**config.mk**
```make
export PLATFORM = ihp-sg13g2
export DESIGN_NAME = spi_lb_arb
export DESIGN_NICKNAME = d
export VERILOG_FILES = /design/src/rtl/spi_lb_pkg.sv /design/src/rtl/rr_arb2.sv /design/src/rtl/spi_lb_arb.sv
export SDC_FILE = /design/constraint.sdc
export NUM_CORES = 1
export LEC_CHECK = 0
export ABC_AREA = 0
export CORE_MARGIN = 24
export CORE_UTILIZATION = 66
export DETAILED_ROUTE_END_ITERATION = 10
export DONT_BUFFER_PORTS = 1
export PLACE_DENSITY = 0.95
export SYNTH_ARGS = -nofsm -noshare
export SYNTH_HDL_FRONTEND = slang
export SYNTH_HIERARCHICAL = 1
export SYNTH_SLANG_ARGS = --single-unit
```
**constraint.sdc**
```tcl
create_clock -name CLK -period 2 [get_ports CLK]
set_input_delay 0.1 -clock CLK [delete_from_list [all_inputs] [get_ports CLK]]
set_output_delay 0.1 -clock CLK [all_outputs]
set_load 0.005 [all_outputs]
```
**src/rtl/spi_lb_pkg.sv**
```systemverilog
// Shared types and constants for the two-requester SPI local-bus arbiter.
package spi_lb_pkg;

    typedef enum logic [1:0] {
        IDLE = 2'd0,
        WAIT = 2'd1,
        DONE = 2'd2,
        GAP  = 2'd3
    } state_t;

    localparam int NUM_REQ       = 2;
    localparam int TMO_WIDTH_DEF = 16;

endpackage

```
**src/rtl/rr_arb2.sv**
```systemverilog
// Two-way round-robin arbiter; the pointer remembers the last winner so a
// simultaneous request goes to the other side.
module rr_arb2 (
    input  logic       CLK,
    input  logic       RST_N,
    input  logic [1:0] req,
    input  logic       en,
    output logic [1:0] gnt,
    output logic       idx
);

    logic last;

    always_comb begin
        gnt = 2'b00;
        case (req)
            2'b01:   gnt = 2'b01;
            2'b10:   gnt = 2'b10;
            2'b11:   gnt = last ? 2'b01 : 2'b10;
            default: gnt = 2'b00;
        endcase
    end

    assign idx = gnt[1];

    // Reset value 1 makes requester 0 the first winner on contention.
    always_ff @(posedge CLK or negedge RST_N) begin
        if (!RST_N)
            last <= 1'b1;
        else if (en && (|req))
            last <= idx;
    end

endmodule

```
**src/rtl/spi_lb_arb.sv**
```systemverilog
// Round-robin arbiter and transaction sequencer sharing one SPI master
// local-bus port between two requesters, with per-transaction timeout.
module spi_lb_arb
    import spi_lb_pkg::*;
#(
    parameter int P_ADDR_WIDTH = 8,
    parameter int P_DATA_WIDTH = 8,
    parameter int P_TMO_WIDTH  = TMO_WIDTH_DEF
) (
    input  logic                    CLK,
    input  logic                    RST_N,
    input  logic                    REQ0_REQ,
    input  logic                    REQ0_RNW,
    input  logic [P_ADDR_WIDTH-1:0] REQ0_ADR,
    input  logic [P_DATA_WIDTH-1:0] REQ0_WDAT,
    output logic [P_DATA_WIDTH-1:0] REQ0_RDAT,
    output logic                    REQ0_ACK,
    output logic                    REQ0_ERR,
    input  logic                    REQ1_REQ,
    input  logic                    REQ1_RNW,
    input  logic [P_ADDR_WIDTH-1:0] REQ1_ADR,
    input  logic [P_DATA_WIDTH-1:0] REQ1_WDAT,
    output logic [P_DATA_WIDTH-1:0] REQ1_RDAT,
    output logic                    REQ1_ACK,
    output logic                    REQ1_ERR,
    output logic                    M_REQ,
    output logic                    M_RNW,
    output logic [P_ADDR_WIDTH-1:0] M_ADR,
    output logic [P_DATA_WIDTH-1:0] M_WDAT,
    input  logic [P_DATA_WIDTH-1:0] M_RDAT,
    input  logic                    M_ACK,
    output logic                    BUSY,
    output logic                    GNT_ID,
    output logic                    TMO_FLAG,
    input  logic                    TMO_CLR
);

    state_t                                     state, state_nxt;
    logic [NUM_REQ-1:0]                         req_v, rnw_v, gnt, own;
    logic [NUM_REQ-1:0][P_ADDR_WIDTH-1:0]       adr_v;
    logic [NUM_REQ-1:0][P_DATA_WIDTH-1:0]       wdat_v, rdat_q;
    logic [NUM_REQ-1:0]                         ack_q, err_q;
    logic                                       gnt_idx, sel_rnw;
    logic [P_ADDR_WIDTH-1:0]                    sel_adr;
    logic [P_DATA_WIDTH-1:0]                    sel_wdat;
    logic [P_TMO_WIDTH-1:0]                     tmo_cnt;
    logic                                       grant_en, fin_ok, fin_tmo;

    assign req_v  = {REQ1_REQ,  REQ0_REQ};
    assign rnw_v  = {REQ1_RNW,  REQ0_RNW};
    assign adr_v  = {REQ1_ADR,  REQ0_ADR};
    assign wdat_v = {REQ1_WDAT, REQ0_WDAT};

    rr_arb2 u_arb (
        .CLK   (CLK),
        .RST_N (RST_N),
        .req   (req_v),
        .en    (grant_en),
        .gnt   (gnt),
        .idx   (gnt_idx)
    );

    always_comb begin
        sel_rnw  = 1'b0;
        sel_adr  = '0;
        sel_wdat = '0;
        for (int i = 0; i < NUM_REQ; i++) begin
            if (gnt[i]) begin
                sel_rnw  = rnw_v[i];
                sel_adr  = adr_v[i];
                sel_wdat = wdat_v[i];
            end
        end
    end

    always_ff @(posedge CLK or negedge RST_N) begin
        if (!RST_N)
            state <= IDLE;
        else
            state <= state_nxt;
    end

    always_comb begin
        state_nxt = state;
        case (state)
            IDLE:    if (|req_v) state_nxt = WAIT;
            WAIT:    if (M_ACK || (&tmo_cnt)) state_nxt = DONE;
            DONE:    state_nxt = GAP;
            GAP:     state_nxt = IDLE;
            default: state_nxt = IDLE;
        endcase
    end

    // A master ack in the terminal-count cycle takes priority over the timeout.
    always_comb begin
        grant_en = (state == IDLE) && (|req_v);
        fin_ok   = (state == WAIT) && M_ACK;
        fin_tmo  = (state == WAIT) && !M_ACK && (&tmo_cnt);
        BUSY     = (state != IDLE);
    end

    always_ff @(posedge CLK or negedge RST_N) begin
        if (!RST_N) begin
            M_REQ   <= 1'b0;
            M_RNW   <= 1'b0;
            M_ADR   <= '0;
            M_WDAT  <= '0;
            GNT_ID  <= 1'b0;
            tmo_cnt <= '0;
        end else begin
            if (grant_en) begin
                M_REQ   <= 1'b1;
                M_RNW   <= sel_rnw;
                M_ADR   <= sel_adr;
                M_WDAT  <= sel_wdat;
                GNT_ID  <= gnt_idx;
                tmo_cnt <= '0;
            end else if (state == WAIT) begin
                tmo_cnt <= tmo_cnt + 1'b1;
            end
            if (fin_ok || fin_tmo)
                M_REQ <= 1'b0;
        end
    end

    always_ff @(posedge CLK or negedge RST_N) begin
        if (!RST_N)
            TMO_FLAG <= 1'b0;
        else if (fin_tmo)
            TMO_FLAG <= 1'b1;
        else if (TMO_CLR)
            TMO_FLAG <= 1'b0;
    end

    always_comb begin
        for (int i = 0; i < NUM_REQ; i++)
            own[i] = (GNT_ID == 1'(i));
    end

    // Read data is only refreshed for the owner, and only on reads or timeouts.
    always_ff @(posedge CLK or negedge RST_N) begin
        if (!RST_N) begin
            ack_q  <= '0;
            err_q  <= '0;
            rdat_q <= '0;
        end else begin
            for (int i = 0; i < NUM_REQ; i++) begin
                ack_q[i] <= (fin_ok || fin_tmo) && own[i];
                err_q[i] <= fin_tmo && own[i];
                if (fin_tmo && own[i])
                    rdat_q[i] <= '1;
                else if (fin_ok && own[i] && M_RNW)
                    rdat_q[i] <= M_RDAT;
            end
        end
    end

    assign REQ0_ACK  = ack_q[0];
    assign REQ1_ACK  = ack_q[1];
    assign REQ0_ERR  = err_q[0];
    assign REQ1_ERR  = err_q[1];
    assign REQ0_RDAT = rdat_q[0];
    assign REQ1_RDAT = rdat_q[1];

endmodule

```
==> results of run 1 <==
timing repair:
item	in CTS	in global routing
setup endpoints to repair	0	0
hold endpoints to repair	98	0
hold buffers	47	0
flip-flops by register name, summed over array words and instances, names as in the netlist:
name	count
ack_q	2
M_ADR	8
GNT_ID	1
REQ0_RDAT	8
M_WDAT	8
tmo_cnt	16
TMO_FLAG	1
M_RNW	1
REQ1_RDAT	8
u_arb/last	1
state	2
err_q	2
M_REQ	1
synthesized netlist by cell type, drive strengths merged:
library cell,instances
nand2,8
nor4,3
o21ai,13
and2,4
and4,2
or2,3
inv,13
a21o,3
a22oi,17
nor3,3
a21oi,28
dfrbpq,59
a221oi,16
xor2,1
nand4,4
and3,3
buf,19
nor2b,4
nand3b,2
mux2,8
nand3,9
nor2,70
nand2b,4
or4,1
placed cells by master, fill, tap and decap left out:
cell	instances
nand2b_1	4
dlygate4sd3_1	47
and2_1	4
buf_4	1
nand2_1	7
a221oi_1	16
xor2_1	1
nor3_1	2
buf_1	31
nor2_1	70
nand2_2	1
dfrbpq_1	59
o21ai_1	13
nor3_2	1
a22oi_1	17
nand4_1	4
mux2_1	8
nor4_1	3
inv_1	18
and3_1	3
or4_1	1
nand3_1	9
or2_1	3
nand3b_1	2
and4_1	2
a21o_1	3
buf_8	16
a21oi_1	28
nor2b_1	4
cell type report:
cell class / instances / area share, %
inverters: 13 / 1.11
repair buffers: 78 / 15.6
multi-input cells: 206 / 31.3
clock inverters: 5 / 0.428
flip-flops and latches: 59 / 45.4
clock buffers: 17 / 6.16
where the power goes:
part           total, mW  internal [mW]  switching, mW
Sequential          2.36           2.09          0.270
Clock              0.987          0.609          0.378
Combinational      0.926          0.360          0.565
final timing paths:
| check | depth (start not counted) | endpoint |
|---|---|---|
| max | 7 | M_ADR[6] |
| min | 3 | state[0] |
| max reg2reg | 7 | M_ADR[6] |
| min reg2reg | 2 | tmo_cnt[6] |
| max in group asynchronous | 4 | M_WDAT[1] |
| min in group asynchronous | 2 | tmo_cnt[10] |
stage by stage:
stage / std cells / util, % / total power [mW] / hold WS [ns] / setup WS (ns)
floorplan: 297 / - / 2.75 / 0.181 / 0.808
global placement: 299 / 69.9 / 2.94 / 0.196 / 0.733
detailed placement: 299 / 69.9 / 3.00 / 0.203 / 0.640
CTS: 368 / 86.1 / 4.08 / 0.0273 / 0.329
global route: 378 / 87.1 / 4.44 / 0.0322 / 0.236
finish: 378 / 87.1 / 4.27 / 0.0537 / 0.287
critical path, delay by kind of cell, from the launching register on:
family	cells	cell delay, ns
flops	1	0.22
compound gates	2	0.23
simple gates	3	0.49
buf+inv	2	0.63
routing by layer:
layer	track usage [%]	wire, um	up-vias
Metal1	-	-	1261
Metal2	26.4	6620	1405
Metal3	14.6	6240	304
Metal4	0.532	1920	10
Metal5	0	24	-
kinds of logic after synthesis:
logic type / after synthesis / synth area share, %
and+or+nand+nor: 120 / 19.7
AOI/OAI and AO/OA: 77 / 16.2
muxes: 8 / 2.84
buffers and inverters: 32 / 4.41
DFF: 59 / 56.6
xor gates and xnor gates: 1 / 0.284
==> results.yml, run 1 <==
outcome:
  status: "finished with violations"
  violations: "fanout limit"
sta:
  fmax_mhz: 584
  fin_tns_setup_ns: 0
  min_period_over_period_pct: 85.7
  period_minus_slack_ns: 1.71
  fin_skew_ns: 0.00369
  final-hold-violation-count: 0
  slew_headroom_pct: 82.8
  rsz0062_at_grt: "false"
  drv_fanout: 1
  drv_slew: 0
  tightest_slew_ns: 0.432
  setup_viol: 0
clock_tree:
  cts_tree: "built"
  cts_resized: 0
  clk_latency_ns: 0.33
  ctsLongestPathBuffers: 2
  clock-root-buffer: "buf_4"
  cts_buffers: 17
  clk_pin_slew_ns: 0.03
  postCtsSetupRepairBufs: 0
  cts_sinks: 59
  htreeDepth: 4
finish:
  flow.area_growth_from_synthesis_pct: 24.6
  regArea_um2: 2890
  drive_gt1_share_pct: 5.03
  multiInputGateArea_um2: 1990
  finalInstanceArea_um2: 6360
  antenna_cells: 0
  nets: 423
  fillers: 196
setup_path:
  reg2reg_from: "u_arb/last"
  cp-startpoint: "u_arb/last"
  critPathSlowestCell: "dlygate4sd3_1"
  rrSetupSlack_ns: 0.29
  cp-start-kind: "flop"
  critPathArrivalTime_ns: 1.90
  critPathKind: "reg -> reg"
  end_kind: "flop"
  critPathRequiredTime_ns: 2.19
  crit_fanout: 8
  slowest_delay_ns: 0.42
  crit_chain: "nand2b_1 -> and2_1 -> nor2b_1 -> buf_1 -> a22oi_1 -> dlygate4sd3_1 -> a21oi_1"
power_and_ir_drop:
  p_leak_nw: 121
  ir_worst_vdd_mv: 4.41
  power_per_cell_area_nw_per_um2: 671
floorplanning:
  die_w_um: 136
  die_y_um: 136
  ios: 89
  well_tap_count: 0
  core_area_um2: 7300
  start_util_pct: 69.9
  die_area_um2: 18500
  rows: 22
route:
  drt_wl_total_um: 14800
  num_vias: 2980
  detail-route-antenna-nets: 0
  wl_per_cell_um: 39.2
  drt_iter0_drc: 352
  vias_per_cell: 7.88
  drc: 0
  first_pass_iters: 5
logic_synthesis:
  synth_cell_type_count: 28
  synth-seq-area-share_pct: 56.6
  synth-seq-cells: 59
  synth_top_area_cell: "dfrbpq_1"
  synth.avg_cell_area_um2: 17.2
  postSynthCellCount: 297
  yosys.area.top_type_share_pct: 56.6
  syn_area_um2: 5110
  synthesis.nets: 345
  yosysWarnings: 4
  synth.area.top_cells: "dfrbpq_1 57%, nor2_1 9.9%, a21oi_1 5.0%, a221oi_1 4.5%, a22oi_1 3.6%"
global_routing:
  grt_overflow: 0
  antenna_found_initial: 0
  track_usage_pct: 10.0
  grt_pass1_vias: 2624
  grt_first_pass_wirelength_um: 19600
  grt_max_degree: 60
placement:
  gp_congestion: 0.566
  place_hpwl_um: 7840
  dpl-instance-area_um2: 5110
  portBuffers: 0
min_path:
  min_path_type: "in -> reg"
  min-delay-start: "REQ1_REQ"
job:
  maxCapViolations: 0
No activity file was read; power rests on OpenSTA's default activity.
==> run 2: changes to the inputs <==
- CORE_UTILIZATION: 66 -> 61
- PLACE_DENSITY: 0.95 -> 0.89
- clock period: 2 -> 1.8 ns (I/O delays scaled with it)
==> results.yml, run 2 (synthesized netlist as in run 1, its figures left out) <==
floorplanning:
  rows: 23
  die_y_um: 140
  ios: 89
  core_area_um2: 7930
  start_util_pct: 64.4
  die_w_um: 140
  die_area_um2: 19500
  well_tap_count: 0
clock_tree:
  postCtsSetupRepairBufs: 0
  htreeDepth: 4
  cts_tree: "built"
  ctsLongestPathBuffers: 2
  clk_latency_ns: 0.33
  clk_pin_slew_ns: 0.03
  cts_buffers: 17
  clock-root-buffer: "buf_4"
  cts_sinks: 59
setup_path:
  critPathSlowestCell: "dlygate4sd3_1"
  rrSetupSlack_ns: 0.19
  crit_buf_inv: 3
  critPathRequiredTime_ns: 2.01
  end_kind: "flop"
  crit_chain: "or2_1 -> nor2_1 -> buf_1 -> buf_1 -> nand3_1 -> nor2b_1 -> dlygate4sd3_1"
  r2r-end: "u_arb/last"
  slowest_delay_ns: 0.38
  crit_end: "u_arb/last"
  rr_worst_depth: 7
  critPathArrivalTime_ns: 1.82
  crit_fanout: 8
  crit_family: "buffers and inverters"
  reg2reg_from: "state[0]"
  cp-start-kind: "flop"
  cp-startpoint: "state[0]"
  path_depth: 7
  critPathKind: "reg -> reg"
  cpMostUsedCell: "buf_1"
global_routing:
  grt_busiest_layer: "Metal2"
  track_usage_pct: 8.85
  antenna_found_initial: 0
  grt_first_pass_wirelength_um: 18700
  metal4_usage_pct: 0.402
  grt.metal2_usage_pct: 22.0
  use_metal3_pct: 13.9
  grt_pass1_vias: 2574
  grt_overflow: 0
  grt_max_degree: 60
job:
  maxCapViolations: 0
sta:
  min_period_over_period_pct: 89.6
  fmax_mhz: 620
  post-route-worst-setup-slack_ns: 0.188
  drv_fanout: 1
  fin_skew_ns: 0.00386
  slew_headroom_pct: 84.7
  rsz0062_at_grt: "false"
  final-hold-violation-count: 0
  drv_slew: 0
  setup_viol: 0
  tightest_slew_ns: 0.384
  fin_hold_ws_ns: 0.0101
  period_minus_slack_ns: 1.61
  fin_tns_setup_ns: 0
route:
  detail-route-antenna-nets: 0
  drc: 0
  first_pass_iters: 4
  num_vias: 2649
  drt_iter0_drc: 173
  vias_per_cell: 6.95
  drt_wl_total_um: 12500
  wl_per_cell_um: 32.9
placement:
  portBuffers: 0
  dpl-instance-area_um2: 5130
  place_hpwl_um: 7720
  gp_congestion: 0.583
  post-place-ws_ns: 0.428
  dp.cells: 302
outcome:
  violations: "fanout limit"
  status: "finished with violations"
finish:
  antenna_cells: 0
  mostFrequentLayoutCells: "70 x nor2_1, 59 x dfrbpq_1, 47 x dlygate4sd3_1"
  fillers: 279
  largest-register: "tmo_cnt"
  finalInstanceArea_um2: 6390
  largest_reg_flops: 16
  finalCoreUtilization_pct: 80.6
  layout_commonest_cell: "nor2_1"
  drive_gt1_share_pct: 5.25
  final_cells: 381
  nets: 426
  flow.area_growth_from_synthesis_pct: 25.1
power_and_ir_drop:
  power_per_cell_area_nw_per_um2: 719
  ir_worst_vdd_mv: 6.04
  p_total_mw: 4.60
  p_leak_nw: 151
min_path:
  min_path_type: "in -> reg"
## run 2: timing repair
item	CTS	global route
hold buffers	47	0
hold endpoints to repair	100	0
setup endpoints to repair	0	4
gates resized for setup	0	1
## run 2: layout make-up
| cell class | count | area (um2) | share of cell area, % |
|---|---|---|---|
| Multi-Input combinational cell | 206 | 2000 | 31.2 |
| Sequential cell | 59 | 2890 | 45.2 |
| Clock inverter | 5 | 27.2 | 0.426 |
| Inverter | 13 | 70.8 | 1.11 |
| Timing Repair Buffer | 81 | 1010 | 15.9 |
| Clock buffer | 17 | 392 | 6.13 |
## run 2: where the power goes
group          total [mW]  internal (mW)  switching [mW]
registers            2.58           2.32           0.256
clock network        1.05          0.676           0.372
logic               0.968          0.409           0.558
## run 2: per-layer routing
metal,up-vias,wire length [um]
Metal5,-,0
Metal4,0,668
Metal3,129,5750
Metal2,1253,6120
Metal1,1267,-
## run 2: how the worst min path moves through the flow
stage,from,endpoint,slack (ns),cells after the start
after detailed placement,TMO_CLR,TMO_FLAG,0.19,1
after global placement,TMO_CLR,TMO_FLAG,0.18,1
final,REQ1_REQ,state[0],0.01,3
after floorplan,TMO_CLR,TMO_FLAG,0.17,1
after CTS,REQ1_REQ,state[0],0.004,3
after global routing,REQ1_REQ,state[0],0.02,3
## run 2: worst reg2reg max path, stage delays in order, from the launching register on
cell and delay [ns]:
dfrbpq_1 0.22, or2_1 0.16, nor2_1 0.22, buf_1 0.23, buf_1 0.12, nand3_1 0.08
nor2b_1 0.09, dlygate4sd3_1 0.38
==> run 3: changes to the inputs <==
- GPL_TIMING_DRIVEN: unset -> 0
- SYNTH_HIERARCHICAL: 1 -> unset
==> results.yml, run 3 <==
setup_path:
  crit_buf_inv: 3
  r2r-end: "M_WDAT[1]"
  rrSetupSlack_ns: 0.03
  critPathRequiredTime_ns: 1.98
  slowest_delay_ns: 0.43
  critPathKind: "reg -> reg"
  reg2reg_from: "state[0]"
  crit_end: "M_WDAT[1]"
  cpMostUsedCell: "buf_1"
  cp-startpoint: "state[0]"
  crit_family: "buffers and inverters"
  rr_worst_depth: 7
  crit_chain: "nor2_1 -> and3_1 -> buf_1 -> buf_1 -> a22oi_1 -> dlygate4sd3_1 -> o21ai_1"
  critPathArrivalTime_ns: 1.94
  end_kind: "flop"
  cp-start-kind: "flop"
  critPathSlowestCell: "dlygate4sd3_1"
  crit_fanout: 8
  path_depth: 7
route:
  drt_wl_total_um: 15800
  dr_wl_metal4_um: 2670
  wl_metal2_um: 6570
  first_pass_iters: 5
  num_vias: 3145
  drc: 0
  vias_per_cell: 7.90
  metal3_length_um: 6400
  detail-route-antenna-nets: 0
  wl_per_cell_um: 39.7
  drt_iter0_drc: 653
sta:
  fin_skew_ns: 0.00655
  final-hold-violation-count: 0
  fin_hold_ws_ns: 0.0366
  drv_slew: 0
  post-route-worst-setup-slack_ns: 0.0341
  tightest_slew_ns: 0.404
  setup_viol: 0
  fin_tns_setup_ns: 0
  fmax_mhz: 566
  drv_fanout: 1
  slew_headroom_pct: 83.9
  period_minus_slack_ns: 1.77
  min_period_over_period_pct: 98.1
logic_synthesis:
  syn_area_um2: 5170
  synthTopCellsByCount: "59 x dfrbpq_1, 35 x o21ai_1, 32 x nor2_1"
  postSynthCellCount: 304
  synth_top_area_cell: "dfrbpq_1"
  ys.flop_type: "dfrbpq_1"
  synth.area.top_cells: "dfrbpq_1 56%, o21ai_1 6.1%, nor2_1 4.5%, a22oi_1 4.0%, inv_1 3.1%"
  synthSimpleGateAreaFrac_pct: 18.4
  yosys.area.top_type_share_pct: 55.9
  synth_comb_area_leader: "simple AND/OR/NAND/NOR gates"
  synth-xor-area-share_pct: 0.281
  synthesis.nets: 352
  synth-seq-cells: 59
  synth_compound_area_share_pct: 17.5
  synth-seq-area-share_pct: 55.9
  synthMostInstantiatedCell: "dfrbpq_1"
  synthMuxAreaShare_pct: 1.76
  synth_cell_type_count: 27
  yosysWarnings: 1
  synth.avg_cell_area_um2: 17.0
floorplanning:
  core_area_um2: 7970
  die_w_um: 140
  ios: 89
  well_tap_count: 0
  die_y_um: 140
  start_util_pct: 64.8
  rows: 23
  die_area_um2: 19600
clock_tree:
  ctsLongestPathBuffers: 2
  htreeDepth: 4
  clk_pin_slew_ns: 0.03
  cts_sinks: 59
  clock-root-buffer: "buf_4"
  cts_buffers: 17
  cts_tree: "built"
  clk_latency_ns: 0.33
finish:
  antenna_cells: 0
  finalInstanceArea_um2: 6530
  mostFrequentLayoutCells: "58 x dfrbpq_1, 45 x dlygate4sd3_1, 37 x buf_1"
  flow.area_growth_from_synthesis_pct: 26.4
  final_cells: 398
  layout_commonest_cell: "dfrbpq_1"
  largest_reg_flops: 16
  finalCoreUtilization_pct: 82.0
  nets: 443
  drive_gt1_share_pct: 8.54
  largest-register: "tmo_cnt"
placement:
  dp.cells: 318
  gp_congestion: 0.608
  place_hpwl_um: 8530
  dpl-instance-area_um2: 5270
  portBuffers: 0
  post-place-ws_ns: -0.155
global_routing:
  track_usage_pct: 9.96
  grt_pass1_vias: 2696
  grt_max_degree: 60
  antenna_found_initial: 0
  grt_overflow: 0
  grt_first_pass_wirelength_um: 21100
power_and_ir_drop:
  power_per_cell_area_nw_per_um2: 725
  p_switching_mw: 1.34
  internal_power_mw: 3.39
  p_clk_share_pct: 22.9
  ir_worst_vdd_mv: 15.4
  p_leak_nw: 158
  p_total_mw: 4.73
  pwr-share-seq_pct: 54.3
  pwr-share-comb_pct: 22.9
  netSwitchingFraction_pct: 28.3
outcome:
  status: "finished with violations"
  violations: "fanout limit"
job:
  maxCapViolations: 0
min_path:
  min_path_type: "in -> reg"
run 3: final cells by class:
class	instances	area, um2
repair buffers	72	942
inverters	29	158
fillers	222	1440
multi-input cells	201	1970
clock inverters	5	27.2
plain buffers	15	154
clock buffers	17	392
flip-flops and latches	59	2890
run 3: metal layers:
| layer | share of wire (%) | GRT usage, % | vias to the layer above |
|---|---|---|---|
| Metal2 | 42 | 26.9 | 1429 |
| Metal1 | - | - | 1301 |
| Metal4 | 17 | 0.896 | 27 |
| Metal5 | 1.1 | 0 | - |
| Metal3 | 40 | 13.8 | 388 |
run 3: power by group through the flow:
| stage | clock [mW] | sequential [mW] | combinational (mW) |
|---|---|---|---|
| floorplan | 0 | 2.44 | 0.585 |
| global placement | 0 | 2.54 | 0.694 |
| detailed placement | 0 | 2.55 | 0.792 |
| CTS | 1.06 | 2.54 | 0.939 |
| global route | 1.14 | 2.61 | 1.15 |
| finish | 1.08 | 2.57 | 1.08 |
run 3: worst min-delay path, cell delays in order:
cell     delay [ns]
nor2_1         0.04
a21oi_1        0.09
a21o_1         0.07
run 3: repair_timing:
action,in CTS,in global routing
gates resized for setup,1,5
pin swaps,1,2
endpoints found under the setup margin,8,8
hold buffers,45,0
endpoints found under the hold margin,98,0
setup buffers,1,2
run 3: worst min-delay path by stage:
stage                         from         end  slack, ns  cells past startpoint
after CTS                 REQ0_REQ  u_arb.last       0.02                      3
after global routing      REQ1_REQ    state[0]       0.03                      3
after detailed placement   TMO_CLR    TMO_FLAG       0.19                      1
final                     REQ1_REQ    state[0]       0.04                      3
after floorplan            TMO_CLR    TMO_FLAG       0.17                      1
after global placement     TMO_CLR    TMO_FLAG       0.19                      1
run 3: cell families (layout without fill, tap and decap cells):
| kind of cell | after synthesis | after routing |
|---|---|---|
| muxes | 5 | 5 |
| xor gates and xnor gates | 1 | 1 |
| and+or+nand+nor | 110 | 110 |
| buffers and inverters | 44 | 138 |
| AOI/OAI and AO/OA | 85 | 85 |
| DFF | 59 | 59 |
